File: config.mk
export PLATFORM = asap7
export DESIGN_NAME = piso_dispatcher
export DESIGN_NICKNAME = d
export VERILOG_FILES = /design/src/rtl/larpix_pkg.sv /design/src/rtl/rr_priority_select.sv /design/src/rtl/piso_dispatcher.sv
export SDC_FILE = /design/constraint.sdc
export NUM_CORES = 1
export LEC_CHECK = 0
export ABC_CLOCK_PERIOD_IN_PS = 505
export BUFFER_PORTS_ARGS = -buffer_cell BUFx2_ASAP7_75t_R
export CAP_MARGIN = 10
export CORE_ASPECT_RATIO = 1.25
export CORE_MARGIN = 1
export CORE_UTILIZATION = 50
export CORNER = WC
export DETAILED_ROUTE_END_ITERATION = 12
export GPL_ROUTABILITY_DRIVEN = 0
export PLACE_DENSITY = 0.8
export SLEW_MARGIN = 25
export SYNTH_ARGS = -nofsm -noshare
export SYNTH_HDL_FRONTEND = slang
export SYNTH_SLANG_ARGS = --single-unit
File: constraint.sdc
# times in ps, capacitances in fF
create_clock -name clk -period 505 [get_ports clk]
set_input_delay 25.25 -clock clk [delete_from_list [all_inputs] [get_ports clk]]
set_output_delay 25.25 -clock clk [all_outputs]
set_load 2 [all_outputs]
File: src/rtl/larpix_pkg.sv
// Shared types and defaults for the PISO dispatch path.
package larpix_pkg;

  typedef enum logic [1:0] {
    ST_IDLE = 2'd0,
    ST_LOAD = 2'd1,
    ST_ACK  = 2'd2
  } disp_state_e;

  localparam int unsigned PKT_WIDTH_DEF   = 64;
  localparam int unsigned NUM_UARTS_DEF   = 4;
  localparam int unsigned ACK_TIMEOUT_DEF = 16;

  // Index width for a set of n items, never narrower than one bit.
  function automatic int unsigned idx_bits(input int unsigned n);
    return (n > 1) ? $clog2(n) : 1;
  endfunction

endpackage

File: src/rtl/rr_priority_select.sv
// Combinational round-robin picker: first eligible lane at or after rr_ptr, wrapping.
module rr_priority_select #(
  parameter int unsigned NUM_UARTS = 4,
  parameter int unsigned LANE_W    = 2
) (
  input  logic [NUM_UARTS-1:0] eligible,
  input  logic [LANE_W-1:0]    rr_ptr,
  output logic                 grant_valid,
  output logic [LANE_W-1:0]    grant_idx
);

  logic [LANE_W-1:0] idx;

  always_comb begin
    grant_valid = 1'b0;
    grant_idx   = '0;
    idx         = '0;
    for (int unsigned k = 0; k < NUM_UARTS; k++) begin
      idx = LANE_W'((32'(rr_ptr) + k) % NUM_UARTS);
      if (!grant_valid && eligible[idx]) begin
        grant_valid = 1'b1;
        grant_idx   = idx;
      end
    end
  end

endmodule

File: src/rtl/piso_dispatcher.sv
// Dispatches event-FIFO packets to PISO UART lanes, one in flight, round-robin.
module piso_dispatcher
  import larpix_pkg::*;
#(
  parameter int unsigned WIDTH       = PKT_WIDTH_DEF,
  parameter int unsigned NUM_UARTS   = NUM_UARTS_DEF,
  parameter int unsigned ACK_TIMEOUT = ACK_TIMEOUT_DEF
) (
  input  logic                 clk,
  input  logic                 reset_n,
  input  logic [NUM_UARTS-1:0] enable_piso,
  input  logic [WIDTH-1:0]     pkt_data,
  input  logic                 pkt_valid,
  output logic                 pkt_ready,
  input  logic [NUM_UARTS-1:0] tx_busy,
  output logic [WIDTH-1:0]     tx_data,
  output logic [NUM_UARTS-1:0] tx_load,
  output logic [15:0]          pkt_sent_count,
  output logic                 err_timeout,
  input  logic                 clr_err
);

  localparam int unsigned LANE_W = idx_bits(NUM_UARTS);
  localparam int unsigned TMO_W  = idx_bits(ACK_TIMEOUT + 1);

  disp_state_e           state_q, state_d;
  logic [LANE_W-1:0]     lane_q, lane_d;
  logic [LANE_W-1:0]     rr_q, rr_d;
  logic [TMO_W-1:0]      tmo_q, tmo_d;
  logic [WIDTH-1:0]      tx_data_d;
  logic [NUM_UARTS-1:0]  tx_load_d;
  logic [15:0]           cnt_d;
  logic                  err_d;

  logic [NUM_UARTS-1:0]  eligible;
  logic                  grant_valid;
  logic [LANE_W-1:0]     grant_idx;
  logic [LANE_W-1:0]     lane_after;

  assign eligible   = enable_piso & ~tx_busy;
  assign pkt_ready  = reset_n & (state_q == ST_IDLE) & grant_valid;
  assign lane_after = (lane_q == LANE_W'(NUM_UARTS - 1)) ? '0 : lane_q + LANE_W'(1);

  rr_priority_select #(
    .NUM_UARTS (NUM_UARTS),
    .LANE_W    (LANE_W)
  ) u_sel (
    .eligible    (eligible),
    .rr_ptr      (rr_q),
    .grant_valid (grant_valid),
    .grant_idx   (grant_idx)
  );

  // Next-state and datapath update; tx_load is high only for the LOAD cycle.
  always_comb begin
    state_d   = state_q;
    lane_d    = lane_q;
    rr_d      = rr_q;
    tmo_d     = tmo_q;
    tx_data_d = tx_data;
    tx_load_d = '0;
    cnt_d     = pkt_sent_count;
    err_d     = err_timeout & ~clr_err;

    case (state_q)
      ST_IDLE: begin
        if (pkt_valid && pkt_ready) begin
          tx_data_d = pkt_data;
          lane_d    = grant_idx;
          tx_load_d = NUM_UARTS'(1) << grant_idx;
          state_d   = ST_LOAD;
        end
      end
      ST_LOAD: begin
        tmo_d   = '0;
        state_d = ST_ACK;
      end
      ST_ACK: begin
        if (tx_busy[lane_q]) begin
          cnt_d   = pkt_sent_count + 16'd1;
          rr_d    = lane_after;
          tmo_d   = '0;
          state_d = ST_IDLE;
        end else if (tmo_q == TMO_W'(ACK_TIMEOUT - 1)) begin
          // Drop the packet but still move the pointer past the silent lane.
          err_d   = 1'b1;
          rr_d    = lane_after;
          tmo_d   = '0;
          state_d = ST_IDLE;
        end else begin
          tmo_d = tmo_q + TMO_W'(1);
        end
      end
      default: state_d = ST_IDLE;
    endcase
  end

  always_ff @(posedge clk or negedge reset_n) begin
    if (!reset_n) begin
      state_q        <= ST_IDLE;
      lane_q         <= '0;
      rr_q           <= '0;
      tmo_q          <= '0;
      tx_data        <= '0;
      tx_load        <= '0;
      pkt_sent_count <= '0;
      err_timeout    <= 1'b0;
    end else begin
      state_q        <= state_d;
      lane_q         <= lane_d;
      rr_q           <= rr_d;
      tmo_q          <= tmo_d;
      tx_data        <= tx_data_d;
      tx_load        <= tx_load_d;
      pkt_sent_count <= cnt_d;
      err_timeout    <= err_d;
    end
  end

endmodule

File: asap7_excerpts/config.mk
# From asap7/config.mk (excerpt)
# A value set with ?= is a default, which the design's own settings replace.
export DONT_USE_CELLS          = *x1p*_ASAP7* *xp*_ASAP7*
export DONT_USE_CELLS          += SDF* ICG*
export MIN_ROUTING_LAYER       ?= M2
export MIN_CLK_ROUTING_LAYER   ?= M4
export MAX_ROUTING_LAYER       ?= M7
File: asap7_excerpts/tech.lef
# From asap7/lef/asap7_tech_1x_201209.lef (excerpt)
LAYER M1
  TYPE ROUTING ;
  DIRECTION VERTICAL ;
  PITCH 0.036 ;
  WIDTH 0.018 ;
END M1
LAYER M2
  TYPE ROUTING ;
  DIRECTION HORIZONTAL ;
  WIDTH 0.018 ;
  PITCH 0.045 0.036 ;
END M2
LAYER M3
  TYPE ROUTING ;
  DIRECTION VERTICAL ;
  PITCH 0.036 ;
  WIDTH 0.018 ;
END M3
LAYER M4
  TYPE ROUTING ;
  DIRECTION HORIZONTAL ;
  PITCH 0.048 ;
  WIDTH 0.024 ;
END M4
LAYER M5
  TYPE ROUTING ;
  DIRECTION VERTICAL ;
  PITCH 0.048 ;
  WIDTH 0.024 ;
END M5
LAYER M6
  TYPE ROUTING ;
  DIRECTION HORIZONTAL ;
  PITCH 0.064 ;
  WIDTH 0.032 ;
END M6
LAYER M7
  TYPE ROUTING ;
  DIRECTION VERTICAL ;
  PITCH 0.064 ;
  WIDTH 0.032 ;
  TYPE ROUTING ;
  DIRECTION VERTICAL ;
END M7
# From asap7/lef/asap7sc7p5t_28_R_1x_220121a.lef (excerpt)
SITE asap7sc7p5t
  CLASS CORE ;
  SIZE 0.054 BY 0.270 ;
END asap7sc7p5t
File: asap7_excerpts/setRC.tcl
# From asap7/setRC.tcl (excerpt)
# kohm/um and fF/um, for estimates until the routed wires are extracted.
set_layer_rc -layer M2 -resistance 4.62311E-02 -capacitance 1.84542E-01
set_layer_rc -layer M3 -resistance 3.63251E-02 -capacitance 1.53955E-01
set_layer_rc -layer M4 -resistance 2.03083E-02 -capacitance 1.89434E-01
set_layer_rc -layer M5 -resistance 1.93005E-02 -capacitance 1.71593E-01
set_layer_rc -layer M6 -resistance 1.18619E-02 -capacitance 1.76146E-01
set_layer_rc -layer M7 -resistance 1.25311E-02 -capacitance 1.47030E-01
set_wire_rc -signal -resistance 3.23151E-02 -capacitance 1.73323E-01
set_wire_rc -clock -resistance 5.13971E-02 -capacitance 1.44549E-01
File: asap7_excerpts/cells.lib
/* An excerpt, not the whole library; the values are those that the flow read. Cells: for some kinds
   of gate, the type with the most total area after synthesis of run 1. Some cells of the worst
   setup path after layout of run 1 are included. Some of that path's arcs have their delay table,
   with only the index points near the path's slews and loads. Where several tables fit an arc's
   edges, the slowest sets its delay; tables that set no delay on this path are left out. All files
   have the units and conditions of the first. Other cells, attributes and tables are omitted. */
/* asap7/lib/NLDM/asap7sc7p5t_AO_RVT_SS_nldm_211120.lib.gz */
library (asap7sc7p5t_AO_RVT_SS_nldm_211120) {
  delay_model : table_lookup;
  capacitive_load_unit (1,ff);
  leakage_power_unit : "1pW";
  time_unit : "1ps";
  voltage_unit : "1V";
  nom_temperature : 100;
  nom_voltage : 0.63;
  operating_conditions (PVT_0P63V_100C) {
    process : 1;
    temperature : 100;
    voltage : 0.63;
  }
  cell (AO21x1_ASAP7_75t_R) {
    area : 0.08748;
    leakage_power () {
      value : 1595.57;
    }
    pin (Y) {
      direction : output;
      function : "(A1 * A2) + (B)";
      max_capacitance : 46.08;
    }
    pin (A1) {
      direction : input;
      capacitance : 0.514506;
    }
    pin (A2) {
      direction : input;
      capacitance : 0.528252;
    }
    pin (B) {
      direction : input;
      capacitance : 0.529141;
    }
  }
}
/* asap7/lib/NLDM/asap7sc7p5t_INVBUF_RVT_SS_nldm_220122.lib.gz */
library (asap7sc7p5t_INVBUF_RVT_SS_nldm_211120) {
  cell (INVx1_ASAP7_75t_R) {
    area : 0.04374;
    leakage_power () {
      value : 707.158;
    }
    pin (Y) {
      direction : output;
      function : "!A";
      max_capacitance : 46.08;
    }
    pin (A) {
      direction : input;
      capacitance : 0.578766;
    }
  }
}
/* asap7/lib/NLDM/asap7sc7p5t_SEQ_RVT_SS_nldm_220123.lib */
library (asap7sc7p5t_SEQ_RVT_SS_nldm_220123) {
  lu_table_template (delay_template_7x7) {
    variable_1 : input_net_transition;
    variable_2 : total_output_net_capacitance;
  }
  cell (DFFASRHQNx1_ASAP7_75t_R) {
    area : 0.37908;
    leakage_power () {
      value : 4004.39;
    }
    pin (QN) {
      direction : output;
      function : "IQN";
      max_capacitance : 46.08;
      timing () {
        related_pin : "CLK";
        timing_sense : non_unate;
        timing_type : rising_edge;
        cell_rise (delay_template_7x7) {
          index_1 ("20, 40");
          index_2 ("1.44, 2.88, 5.76, 11.52");
          values ( \
            "89.1247, 102.605, 124.919, 163.711", \
            "96.0466, 109.524, 131.846, 170.7" \
          );
        }
      }
    }
    pin (CLK) {
      direction : input;
      capacitance : 0.433982;
    }
    pin (D) {
      direction : input;
      capacitance : 0.527811;
    }
    pin (RESETN) {
      direction : input;
      capacitance : 0.704025;
    }
    pin (SETN) {
      direction : input;
      capacitance : 1.02641;
    }
    ff (IQN,IQNN) {
      clear : "!SETN";
      clocked_on : "CLK";
      next_state : "!D";
      preset : "!RESETN";
    }
  }
}
/* asap7/lib/NLDM/asap7sc7p5t_SIMPLE_RVT_SS_nldm_211120.lib.gz */
library (asap7sc7p5t_SIMPLE_RVT_SS_nldm_211120) {
  lu_table_template (delay_template_7x7_x1) {
    variable_1 : input_net_transition;
    variable_2 : total_output_net_capacitance;
  }
  cell (AND2x2_ASAP7_75t_R) {
    area : 0.08748;
    leakage_power () {
      value : 2258.46;
    }
    pin (Y) {
      direction : output;
      function : "(A * B)";
      max_capacitance : 92.16;
    }
    pin (A) {
      direction : input;
      capacitance : 0.447496;
    }
    pin (B) {
      direction : input;
      capacitance : 0.490388;
    }
  }
  cell (NAND2x1_ASAP7_75t_R) {
    area : 0.08748;
    pin (Y) {
      direction : output;
      function : "(!A) + (!B)";
      max_capacitance : 46.08;
      timing () {
        related_pin : "A";
        timing_sense : negative_unate;
        timing_type : combinational;
        cell_fall (delay_template_7x7_x1) {
          index_1 ("40, 80, 160");
          index_2 ("0.72, 1.44");
          values ( \
            "18.3263, 22.4295", \
            "23.3257, 28.7459", \
            "28.8695, 36.6375" \
          );
        }
      }
    }
    pin (A) {
      direction : input;
      capacitance : 0.924899;
    }
    pin (B) {
      direction : input;
      capacitance : 0.924444;
    }
  }
  cell (OR4x2_ASAP7_75t_R) {
    area : 0.11664;
    pin (Y) {
      direction : output;
      function : "(A) + (B) + (C) + (D)";
      max_capacitance : 92.16;
      timing () {
        related_pin : "C";
        timing_sense : positive_unate;
        timing_type : combinational;
        cell_fall (delay_template_7x7_x1) {
          index_1 ("20, 40");
          index_2 ("5.76, 11.52, 23.04");
          values ( \
            "91.2368, 109.485, 140.666", \
            "94.6419, 112.905, 144.061" \
          );
        }
      }
    }
    pin (A) {
      direction : input;
      capacitance : 0.552405;
    }
    pin (B) {
      direction : input;
      capacitance : 0.507768;
    }
    pin (C) {
      direction : input;
      capacitance : 0.505396;
    }
    pin (D) {
      direction : input;
      capacitance : 0.523285;
    }
  }
  cell (XNOR2x1_ASAP7_75t_R) {
    area : 0.17496;
    pin (Y) {
      direction : output;
      function : "(A * B) + (!A * !B)";
      max_capacitance : 46.08;
      timing () {
        related_pin : "B";
        timing_sense : negative_unate;
        timing_type : combinational;
        when : "!A";
        cell_rise (delay_template_7x7_x1) {
          index_1 ("10, 20, 40, 80");
          index_2 ("0.72, 1.44");
          values ( \
            "16.0648, 20.7886", \
            "18.6137, 23.3377", \
            "22.6811, 28.1263", \
            "28.1517, 34.8393" \
          );
        }
      }
    }
    pin (A) {
      direction : input;
      capacitance : 1.3931;
    }
    pin (B) {
      direction : input;
      capacitance : 1.40192;
    }
  }
}
======== Use of the excerpt's cells after synthesis of run 1 ========
instances and area
  cell              number  area (sq um)
  DFFASRHQNx1       96      36.392
  AND2x2            69      6.036
  AO21x1            69      6.036
  INVx1             105     4.593
  XNOR2x1           10      1.750
  NAND2x1           5       0.437
  OR4x2             3       0.350
  other types (25)  89      9.521
  total             446     65.114

======== Slew, load and delay along the final worst setup path of run 1 ========
Extracted parasitics: loads include the wires, and delays are computed at the effective capacitance, not at the whole load.
launch
  path kind ............................... reg-to-reg
  clock arrival at the launching flip-flop .. 94.1 ps
arcs
  cell         timing arc  transitions   wire delay to the input (ps)  input transition (ps)  load (fF)  arc delay (ps)
  DFFASRHQNx1  CLK to QN   rise to rise  0.0                           39.9                   4.88       124.8
  NAND2x1      A to Y      rise to fall  0.4                           92.4                   0.55       22.8
  OA211x2      B to Y      fall to fall  0.1                           20.2                   2.65       62.8
  OR4x2        C to Y      fall to fall  0.1                           30.8                   10.45      106.9
  OR5x2        E to Y      fall to fall  2.3                           79.5                   1.60       98.8
  XNOR2x1      B to Y      fall to rise  0.1                           33.2                   0.67       20.9
at the end point
  arrival ................................. 534.2 ps
  required time ........................... 571.4 ps
  slack ................................... 37.1 ps

==> flow_summary.json, run 1 <==
{
  "worst_r2r_path_depth": 5,
  "clockBufferDepth": 2,
  "vias_per_cell": 5.94,
  "run_status": "finished clean",
  "fillers": 550,
  "ys_top_cells_by_area": "DFFASRHQNx1_ASAP7_75t_R (56%), AND2x2_ASAP7_75t_R (9.3%), AO21x1_ASAP7_75t_R (9.3%)",
  "power_density_nw_per_um2": 8210,
  "worstSetupPathType": "reg2reg",
  "tritoncts": "done",
  "clk_latency_ps": 95,
  "area_growth_pct": 45.7,
  "vias": 5546,
  "wire_per_inst_um": 1.76,
  "syn-mean-instance-area_um2": 0.146,
  "post_synth_instance_area_um2": 65.1,
  "core_region_area_um2": 126,
  "grt_pass1_vias": 5447,
  "timing.fmax_mhz": 2140,
  "critPathLaunchType": "flip-flop",
  "setup_total_negative_slack_ps": 0,
  "cp.arrival_ps": 534,
  "die_y_um": 14.8,
  "slew_viol_final": 0,
  "fp-row-count": 46,
  "r2r_end": "pkt_sent_count[9]$_DFFE_PN0P_",
  "drive_above_1_share": 0.497,
  "reg2reg_setup_slack_ps": 37,
  "ys_dominant_reg_cell": "DFFASRHQNx1_ASAP7_75t_R",
  "worst_slew_margin_rel": 0.377,
  "drt_pass1_iterations": 4,
  "antenna_cells_inserted": 0,
  "cpMaxStageDelayCell": "DFFASRHQNx1_ASAP7_75t_R",
  "place.detailed.hpwl_mm": 1.08,
  "max_stage_delay_ps": 125,
  "worstMarginPinSlew_ps": 199,
  "initial_core_util": 0.516,
  "cts_buffers": 9,
  "yosys_register_bits": 96,
  "setup.worst_path.start": "lane_q[1]$_DFFE_PN0P_",
  "worst_min_path_class": "in2reg",
  "whs_endpoint": "tx_data[18]$_DFFE_PN0P_",
  "clock_skew_ps": 6.48,
  "numPortBuffers": 161,
  "cts_post_setup_buffers_inserted": 0,
  "fp.dieArea_um2": 180,
  "period_needed_ps": 468,
  "critPathRequiredTime_ps": 571,
  "cts_hold_buffers": 132,
  "final_antenna_net_count": 0,
  "syn-instance-count": 446,
  "grt_pass1_wl_mm": 2.62,
  "r2r-start": "lane_q[1]$_DFFE_PN0P_",
  "seqCellArea_um2": 36.4,
  "ys_types": 32,
  "number_of_sinks_on_the_clock_net": 96,
  "timing.final.crit_share": 0.926,
  "cts.clk_slew.worst_paths_ps": 43,
  "final_net_count": 912,
  "netlist.area_leader.share": 0.559,
  "postRouteWirelength_mm": 1.65,
  "grt-ovfl-total": 0,
  "final-setup-viol-count": 0,
  "endpoint_kind": "flip-flop",
  "post-route-drc-count": 0,
  "ios": 162,
  "cts_resized": 0,
  "vdd.ir_drop.worst_mv": 3.54,
  "cts.htree.levels": 3,
  "grt_max_degree": 84,
  "min-delay-start": "pkt_data[18]",
  "asyncSetResetFlopFracSynth": 1.00,
  "min_path_cells": 4,
  "yosys_warnings": 1,
  "worst-path-max-fanout": 15,
  "fin_cells": 933,
  "power.static_leakage_nw": 920,
  "hold_violations": 0,
  "dpl.cell_count": 783,
  "multiInputGateArea_um2": 22.8,
  "ctsRootBufferMaster": "BUFx4_ASAP7_75t_R",
  "grt_resource_usage_total": 0.113,
  "worst_path_cell_trace": "NAND2x1 > OA211x2 > OR4x2 > OR5x2 > XNOR2x1",
  "number_of_violations_reported_at_the_end_of_detailed_routing_iteration_0": 123,
  "drv_cap": 0,
  "unrepaired_setup_endpoints_after_global_routing": "no",
  "synth_top_cell_by_area": "DFFASRHQNx1_ASAP7_75t_R",
  "die_w_um": 12.2,
  "synth.yosys.seq_area_share": 0.559
}
cell usage after synthesis (3+ instances only):
cell type and instances:
OR5x2_ASAP7_75t_R 4, XNOR2x2_ASAP7_75t_R 6, OR4x2_ASAP7_75t_R 3, AND3x1_ASAP7_75t_R 4, AND2x2_ASAP7_75t_R 69, OA21x2_ASAP7_75t_R 11
AO21x1_ASAP7_75t_R 69, XNOR2x1_ASAP7_75t_R 10, OR3x1_ASAP7_75t_R 13, DFFASRHQNx1_ASAP7_75t_R 96, NAND2x1_ASAP7_75t_R 5, OR4x1_ASAP7_75t_R 4
AO22x1_ASAP7_75t_R 4, AND4x1_ASAP7_75t_R 3, BUFx2_ASAP7_75t_R 13, OA211x2_ASAP7_75t_R 3, INVx1_ASAP7_75t_R 105, OAI21x1_ASAP7_75t_R 3
OR2x2_ASAP7_75t_R 3
cells by family (layout without fill, tap and decap cells):
kind of cell	after synthesis	in the layout	synth area share
AOI/OAI and AO/OA	97	97	0.144
and+or+nand+nor	114	114	0.162
xor gates and xnor gates	17	17	0.0441
other	1	96	0.000672
DFF	96	96	0.559
buffers and inverters	121	421	0.0900
worst max-delay path by stage:
stage          depth (start not counted)  slack, ps                             end
2_1_floorplan                          6         72  pkt_sent_count[10]$_DFFE_PN0P_
3_3_place_gp                           5         53   pkt_sent_count[4]$_DFFE_PN0P_
3_5_place_dp                           5         43   pkt_sent_count[4]$_DFFE_PN0P_
4_1_cts                                5         39   pkt_sent_count[9]$_DFFE_PN0P_
5_1_grt                                5         26   pkt_sent_count[9]$_DFFE_PN0P_
6_report                               5         37   pkt_sent_count[9]$_DFFE_PN0P_
flip-flops by register name, summed over array words and instances (netlist names):
name and count:
err_timeout 1, state_q 2, rr_q 2, tx_load 4, tmo_q 5, pkt_sent_count 16
tx_data 64, lane_q 2
critical path: cells and delay by family (launching register included):
family / cells / cell delay, ps
AOI/OAI and AO/OA: 1 / 63
DFF: 1 / 125
xor gates and xnor gates: 1 / 21
and+or+nand+nor: 3 / 229
final cells by class:
class	instances	share of cell area
clock buffer	12	0.0131
timing repair buffer	300	0.238
multi-input combinational	228	0.241
clock inverter	4	0.00369
tie	96	0.0443
tap	92	0.0283
inverter	105	0.0487
sequential	96	0.384
cells in the final DEF (no fill, tap or decap), drive strengths merged, types with 3 or more instances in the layout:
cell,count
OR3,13
INV,109
OR5,6
AND3,4
AND2,69
OA211,3
TIEHI,96
XNOR2,16
DFFASRHQN,96
NAND2,5
AND4,3
AO22,4
OA21,11
OR2,3
OAI21,3
OR4,7
BUF,312
AO21,69
routing by layer:
layer | routed length [um] | vias to the layer above | global-route usage | share of wire
M6 | 0 | 0 | 0 | 0
M3 | 844 | 449 | 0.244 | 0.51
M7 | 0 | - | 0 | 0
M5 | 83 | 0 | 0.0355 | 0.050
M2 | 514 | 2950 | 0.236 | 0.31
M4 | 203 | 89 | 0.0326 | 0.12
M1 | - | 2058 | - | -
where the power goes:
group          internal, mW  total (mW)  switching [mW]
logic                 0.198       0.383           0.184
registers             0.264       0.301          0.0364
clock network        0.0367      0.0948          0.0580
per-stage QoR:
| stage | util | hold slack, ps | worst slack [ps] | instance area (um^2) | power, mW |
|---|---|---|---|---|---|
| 2_1_floorplan | - | -3.00 | 72.2 | 69.3 | 0.559 |
| 3_3_place_gp | 0.658 | 38.3 | 53.3 | 83.0 | 0.660 |
| 3_5_place_dp | 0.658 | 38.7 | 43.2 | 83.0 | 0.668 |
| 4_1_cts | 0.747 | 3.45 | 39.2 | 94.2 | 0.773 |
| 5_1_grt | 0.752 | 1.01 | 25.5 | 94.9 | 0.806 |
| 6_report | 0.752 | 5.73 | 37.1 | 94.9 | 0.779 |
(Power assumes the default switching activity.)
==> run 2, diff against run 1 <==
Settings changed: REMOVE_ABC_BUFFERS set to 1.
==> run 2 against run 1 <==
- cell area is 0.26% higher
- die area unchanged
- non-clock buffer count stayed put
- register-to-register slack got worse by 6 ps
==> flow_summary.json, run 2 (synthesis gave the netlist of run 1 again) <==
{
  "drive_above_1_share": 0.497,
  "worst_slack_ps": 30.7,
  "max_stage_delay_ps": 123,
  "largest_reg_flops": 64,
  "sequential_share_of_power": 0.378,
  "mostFrequentLayoutCells": "BUFx2_ASAP7_75t_R (293), INVx1_ASAP7_75t_R (104), DFFASRHQNx1_ASAP7_75t_R (96), TIEHIx1_ASAP7_75t_R (96)",
  "clockBufferDepth": 2,
  "drv_cap": 0,
  "worst_path_cell_trace": "NAND2x1 > OA211x2 > OR4x2 > OR4x2 > XNOR2x2",
  "die_y_um": 14.8,
  "multiInputGateArea_um2": 22.8,
  "sw_power_uw": 276,
  "fp-row-count": 46,
  "power.clock.fraction": 0.143,
  "grt_pass1_wl_mm": 2.54,
  "fillers": 570,
  "clock_skew_ps": 6.39,
  "area_growth_pct": 46.1,
  "hold_violations": 0,
  "vias_per_cell": 5.90,
  "vias": 5505,
  "place.detailed.hpwl_mm": 1.07,
  "numPortBuffers": 161,
  "period_needed_ps": 474,
  "number_of_sinks_on_the_clock_net": 96,
  "ctsRootBufferMaster": "BUFx4_ASAP7_75t_R",
  "endpoint_kind": "flip-flop",
  "share_comb_of_total_power": 0.479,
  "timing.fmax_mhz": 2110,
  "final-setup-viol-count": 0,
  "seqCellArea_um2": 36.4,
  "worst_slew_margin_rel": 0.364,
  "drt_pass1_iterations": 4,
  "vdd.ir_drop.worst_mv": 4.00,
  "layout_commonest_cell": "BUFx2_ASAP7_75t_R",
  "fp.dieArea_um2": 180,
  "wire_per_inst_um": 1.72,
  "timing.final.crit_share": 0.939,
  "place_ws_ps": 40.0,
  "final_instance_area_um2": 95.1,
  "grt_pass1_vias": 5311,
  "tritoncts": "done",
  "cts_buffers": 9,
  "worstSetupPathType": "reg2reg",
  "cp.arrival_ps": 540,
  "grt-ovfl-total": 0,
  "worst_min_path_class": "in2reg",
  "power_density_nw_per_um2": 8370,
  "unrepaired_setup_endpoints_after_global_routing": "no",
  "antenna_cells_inserted": 0,
  "worst-path-max-fanout": 15,
  "final_core_util": 0.754,
  "worstMarginPinSlew_ps": 204,
  "power_report.internal_total_uw": 519,
  "grt_resource_usage_total": 0.109,
  "reg2reg_setup_slack_ps": 31,
  "postRouteWirelength_mm": 1.60,
  "final_antenna_net_count": 0,
  "run_status": "finished clean",
  "cpMostUsedCell": "OR4x2_ASAP7_75t_R",
  "power_switching_share": 0.347,
  "die_w_um": 12.2,
  "largest_registers": "tx_data: 64 flops, pkt_sent_count: 16 flops, tmo_q: 5 flops",
  "critPathLaunchType": "flip-flop",
  "regMostFlops": "tx_data",
  "grt_max_degree": 71,
  "number_of_violations_reported_at_the_end_of_detailed_routing_iteration_0": 119,
  "power.static_leakage_nw": 926,
  "core_region_area_um2": 126,
  "ios": 162,
  "final_net_count": 912,
  "cts.clk_slew.worst_paths_ps": 43,
  "slew_viol_final": 0,
  "initial_core_util": 0.516,
  "place_area_um2": 83.1,
  "post-route-drc-count": 0,
  "critPathRequiredTime_ps": 571,
  "clk_latency_ps": 93,
  "cts.htree.levels": 3,
  "cpMaxStageDelayCell": "DFFASRHQNx1_ASAP7_75t_R"
}
run 2: cell count changes in the layout (fill, tap and decap cells not counted):
cell                 before  now
BUFx2_ASAP7_75t_R       295  293
BUFx10_ASAP7_75t_R        0    4
BUFx8_ASAP7_75t_R         1    2
INVx3_ASAP7_75t_R         3    2
BUFx5_ASAP7_75t_R         2    0
BUFx6f_ASAP7_75t_R        1    4
INVx4_ASAP7_75t_R         1    0
BUFx16f_ASAP7_75t_R       2    0
run 2: routing by layer:
metal	wire (um)	global-route usage
M4	178	0.0293
M7	0	0
M3	816	0.234
M2	533	0.234
M5	75	0.0335
M6	0	0
run 2: cell type report:
class / instances / area share
inverters: 105 / 0.0486
clock inverters: 2 / 0.00199
well taps: 92 / 0.0282
flip-flops and latches: 96 / 0.383
multi-input cells: 228 / 0.240
repair buffers: 300 / 0.235
tie cells: 96 / 0.0441
clock buffers: 14 / 0.0198
run 2: per-stage QoR:
stage | hold WS (ps) | power, mW | std cells | TNS (ps)
after floorplan | -3.00 | 0.555 | 525 | -21793
after global routing | 0.753 | 0.823 | 933 | 0
after global placement | 41.0 | 0.660 | 783 | 0
after detailed placement | 41.3 | 0.668 | 783 | 0
after CTS | 3.64 | 0.793 | 930 | 0
final | 6.86 | 0.796 | 933 | 0
run 2: final timing paths:
check	cells after the start	endpoint	startpoint
min in group asynchronous	4	tx_data[4]$_DFFE_PN0P_	reset_n
worst max register to register	5	pkt_sent_count[4]$_DFFE_PN0P_	lane_q[1]$_DFFE_PN0P_
worst max-delay path	5	pkt_sent_count[4]$_DFFE_PN0P_	lane_q[1]$_DFFE_PN0P_
max in group asynchronous	6	tx_data[50]$_DFFE_PN0P_	reset_n
worst min-delay path	4	tx_data[56]$_DFFE_PN0P_	pkt_data[56]
worst min register to register	2	tmo_q[4]$_DFFE_PN0P_	tmo_q[4]$_DFFE_PN0P_
run 2: worst max-delay path: cells and delay by family (launching register included):
family | cells | cell delay, ps
AO/OA/AOI/OAI | 1 | 64
AND/OR/NAND/NOR | 3 | 213
flip-flops | 1 | 123
XOR/XNOR | 1 | 45
run 2: power groups by stage:
stage / Combinational (mW) / Sequential [mW] / Clock (mW)
floorplan: 0.256 / 0.300 / 0
global placement: 0.357 / 0.303 / 0
detailed placement: 0.363 / 0.306 / 0
CTS: 0.377 / 0.301 / 0.115
global route: 0.398 / 0.305 / 0.120
finish: 0.381 / 0.301 / 0.114
run 2: repair_timing:
item,CTS,global route
hold buffers,131,1
resized for setup,0,0
setup buffers,0,0
endpoints found under the hold margin,83,19
==> run 3, diff against run 2 <==
Settings changed: CORE_UTILIZATION 50 to 29, PLACE_DENSITY 0.8 to 0.53, SKIP_CTS_REPAIR_TIMING set to 1, SYNTH_HIERARCHICAL set to 1, SYNTH_MINIMUM_KEEP_SIZE set to 0.
==> run 3 against run 2 <==
- synthesized cell count increased by 0.67%
- sequential power down 9.6%
- via count down 1.0%
- first-iteration DRC count grew 5.0%
- critical path depth rose by 1
- clock power is 15% lower
- fmax shrank 2.2%
- global-route usage is 4.5 points lower
- synthesized area decreased by 1.5%
- worst hold slack worse by 1.4 ps
- critical endpoint is now pkt_sent_count[15]$_DFFE_PN0P_
==> flow_summary.json, run 3 <==
{
  "run_status": "finished clean",
  "ctsRootBufferMaster": "BUFx4_ASAP7_75t_R",
  "grt_resource_usage_total": 0.0637,
  "grt_pass1_vias": 4779,
  "r2r_end": "pkt_sent_count[15]$_DFFE_PN0P_",
  "regMostFlops": "tx_data",
  "synth_top_cell_by_area": "DFFASRHQNx1_ASAP7_75t_R",
  "postRouteWirelength_mm": 1.57,
  "yosys_warnings": 33,
  "tritoncts": "done",
  "ios": 162,
  "final-setup-viol-count": 0,
  "cp.arrival_ps": 549,
  "whs_endpoint": "tx_load[3]$_DFF_PN0_",
  "final_net_count": 918,
  "clockBufferDepth": 2,
  "post-route-drc-count": 0,
  "core_region_area_um2": 218,
  "die_y_um": 18.6,
  "wire_per_inst_um": 1.62,
  "numPortBuffers": 161,
  "timing.fmax_mhz": 2060,
  "die_w_um": 15.3,
  "largest_family_of_logic_cells_by_synthesized_area": "simple AND/OR/NAND/NOR gates",
  "reg2reg_setup_slack_ps": 20,
  "final_antenna_net_count": 0,
  "slew_viol_final": 0,
  "clk_latency_ps": 94,
  "synthAdderAreaFrac": 0,
  "largest_registers": "tx_data: 64 flops, pkt_sent_count: 16 flops, tmo_q: 5 flops",
  "netlist.area_leader.share": 0.568,
  "vdd.ir_drop.worst_mv": 1.76,
  "clock_skew_ps": 6.39,
  "dpl.cell_count": 813,
  "area_growth_pct": 48.8,
  "synth-simple-area-share": 0.158,
  "syn-mean-instance-area_um2": 0.143,
  "endpoint_kind": "flip-flop",
  "number_of_violations_reported_at_the_end_of_detailed_routing_iteration_0": 125,
  "asyncSetResetFlopFracSynth": 1.00,
  "timing.final.crit_share": 0.960,
  "worst-path-max-fanout": 12,
  "ys_top_cells_by_area": "DFFASRHQNx1_ASAP7_75t_R (57%), AO21x1_ASAP7_75t_R (10%), AND3x1_ASAP7_75t_R (9.4%)",
  "yosys_register_bits": 96,
  "worstMarginPinSlew_ps": 166,
  "hold_violations": 0,
  "fp-row-count": 61,
  "drt_pass1_iterations": 4,
  "largest_reg_flops": 64,
  "list_of_most_frequent_post_synthesis_cells": "INVx1_ASAP7_75t_R (107), DFFASRHQNx1_ASAP7_75t_R (96), AO21x1_ASAP7_75t_R (73)",
  "yosysMostFrequentCell": "INVx1_ASAP7_75t_R",
  "grt-ovfl-total": 0,
  "worstSetupPathType": "reg2reg",
  "place.detailed.hpwl_mm": 1.09,
  "unrepaired_setup_endpoints_after_global_routing": "no",
  "ys_dominant_reg_cell": "DFFASRHQNx1_ASAP7_75t_R",
  "mostFrequentLayoutCells": "BUFx2_ASAP7_75t_R (306), INVx1_ASAP7_75t_R (107), DFFASRHQNx1_ASAP7_75t_R (96), TIEHIx1_ASAP7_75t_R (96), AO21x1_ASAP7_75t_R (73)",
  "drv_cap": 0,
  "min-delay-start": "enable_piso[0]",
  "post_synth_xor_area_fraction": 0.0355,
  "worst_slew_margin_rel": 0.481,
  "cts.clk_slew.worst_paths_ps": 41,
  "r2r-start": "lane_q[0]$_DFFE_PN0P_",
  "syn-instance-count": 449,
  "grt_max_degree": 82,
  "antenna_cells_inserted": 0,
  "vias": 5448,
  "place_area_um2": 82.8,
  "fp.dieArea_um2": 285,
  "worst_r2r_path_depth": 6,
  "period_needed_ps": 485,
  "initial_core_util": 0.294,
  "number_of_sinks_on_the_clock_net": 96,
  "cts.htree.levels": 3,
  "worst_min_path_class": "in2reg",
  "cts_buffers": 9,
  "ys_types": 27,
  "layout_commonest_cell": "BUFx2_ASAP7_75t_R",
  "critPathLaunchType": "flip-flop",
  "post_synth_instance_area_um2": 64.1,
  "final_instance_area_um2": 95.4,
  "vias_per_cell": 5.63,
  "critPathRequiredTime_ps": 569,
  "min_path_cells": 4,
  "fin_cells": 968,
  "synth_compound_area_frac": 0.134,
  "drive_above_1_share": 0.434,
  "power.static_leakage_nw": 926,
  "power_density_nw_per_um2": 7000,
  "grt_pass1_wl_mm": 2.34,
  "synth.yosys.seq_area_share": 0.568
}
## run 3: cell count changes in the layout (fill, tap and decap cells not counted), moves of 4 or more
cell                 delta
XNOR2x2_ASAP7_75t_R     +5
BUFx2_ASAP7_75t_R      +13
OR3x1_ASAP7_75t_R       -5
XNOR2x1_ASAP7_75t_R     -8
OA21x2_ASAP7_75t_R      -9
OAI21x1_ASAP7_75t_R     +4
AO21x1_ASAP7_75t_R      +4
AND2x2_ASAP7_75t_R     -59
AND3x1_ASAP7_75t_R     +65
## run 3: layer usage
metal / wire length [um] / share of wire / vias to the layer above / global-route usage
M7: 0 / 0 / - / 0
M4: 129 / 0.082 / 97 / 0.0267
M6: 0 / 0 / 0 / 0
M3: 778 / 0.50 / 294 / 0.124
M1: - / - / 2112 / -
M5: 67 / 0.043 / 0 / 0.0258
M2: 590 / 0.38 / 2945 / 0.138
## run 3: worst max-delay path, cell delays in order (launching register included)
cell                     delay [ps]
DFFASRHQNx1_ASAP7_75t_R         123
NAND2x1_ASAP7_75t_R              22
OA211x2_ASAP7_75t_R              56
OR4x1_ASAP7_75t_R               105
BUFx2_ASAP7_75t_R                62
OR4x1_ASAP7_75t_R                67
XNOR2x1_ASAP7_75t_R              20
## run 3: logic make-up after synthesis
logic type      count (synthesis)
other cells                     1
buf+inv                       134
compound gates                 92
xor+xnor                       14
flops                          96
simple gates                  112
## run 3: worst max-delay path by stage
stage | from | end | slack, ps | cells past startpoint
after floorplan | state_q[1]$_DFFE_PN0P_ | tx_data[24]$_DFFE_PN0P_ | -436 | 4
after global placement | lane_q[0]$_DFFE_PN0P_ | pkt_sent_count[15]$_DFFE_PN0P_ | 29 | 6
after detailed placement | lane_q[0]$_DFFE_PN0P_ | pkt_sent_count[15]$_DFFE_PN0P_ | 26 | 6
after CTS | state_q[1]$_DFFE_PN0P_ | pkt_ready | -16 | 3
after global routing | lane_q[0]$_DFFE_PN0P_ | pkt_sent_count[15]$_DFFE_PN0P_ | 5 | 6
final | lane_q[0]$_DFFE_PN0P_ | pkt_sent_count[15]$_DFFE_PN0P_ | 20 | 6
## run 3: cell type report
cell class                 instances  area [um^2]
fill                            1161          123
sequential                        96         36.4
timing repair buffer             313         23.9
multi-input combinational        218         21.0
inverter                         108         4.74
tie                               96         4.20
tap                              122         3.56
clock buffer                      13         1.44
clock inverter                     2        0.160
## run 3: power breakdown
| part | switching [mW] | internal [mW] |
|---|---|---|
| logic | 0.153 | 0.145 |
| clock network | 0.0559 | 0.0413 |
| registers | 0.0262 | 0.246 |
| total | 0.235 | 0.432 |
## run 3: through the flow
step	util	total power [mW]	hold slack (ps)	setup slack (ps)	TNS (ps)
after global placement	0.380	0.557	40.5	29.4	0
after floorplan	-	0.455	-3.00	-436	-22318
final	0.438	0.668	5.45	20.1	0
after detailed placement	0.380	0.559	39.9	26.1	0
after CTS	0.387	0.656	-72.9	-15.6	-15.6
after global routing	0.438	0.697	0.816	5.20	0
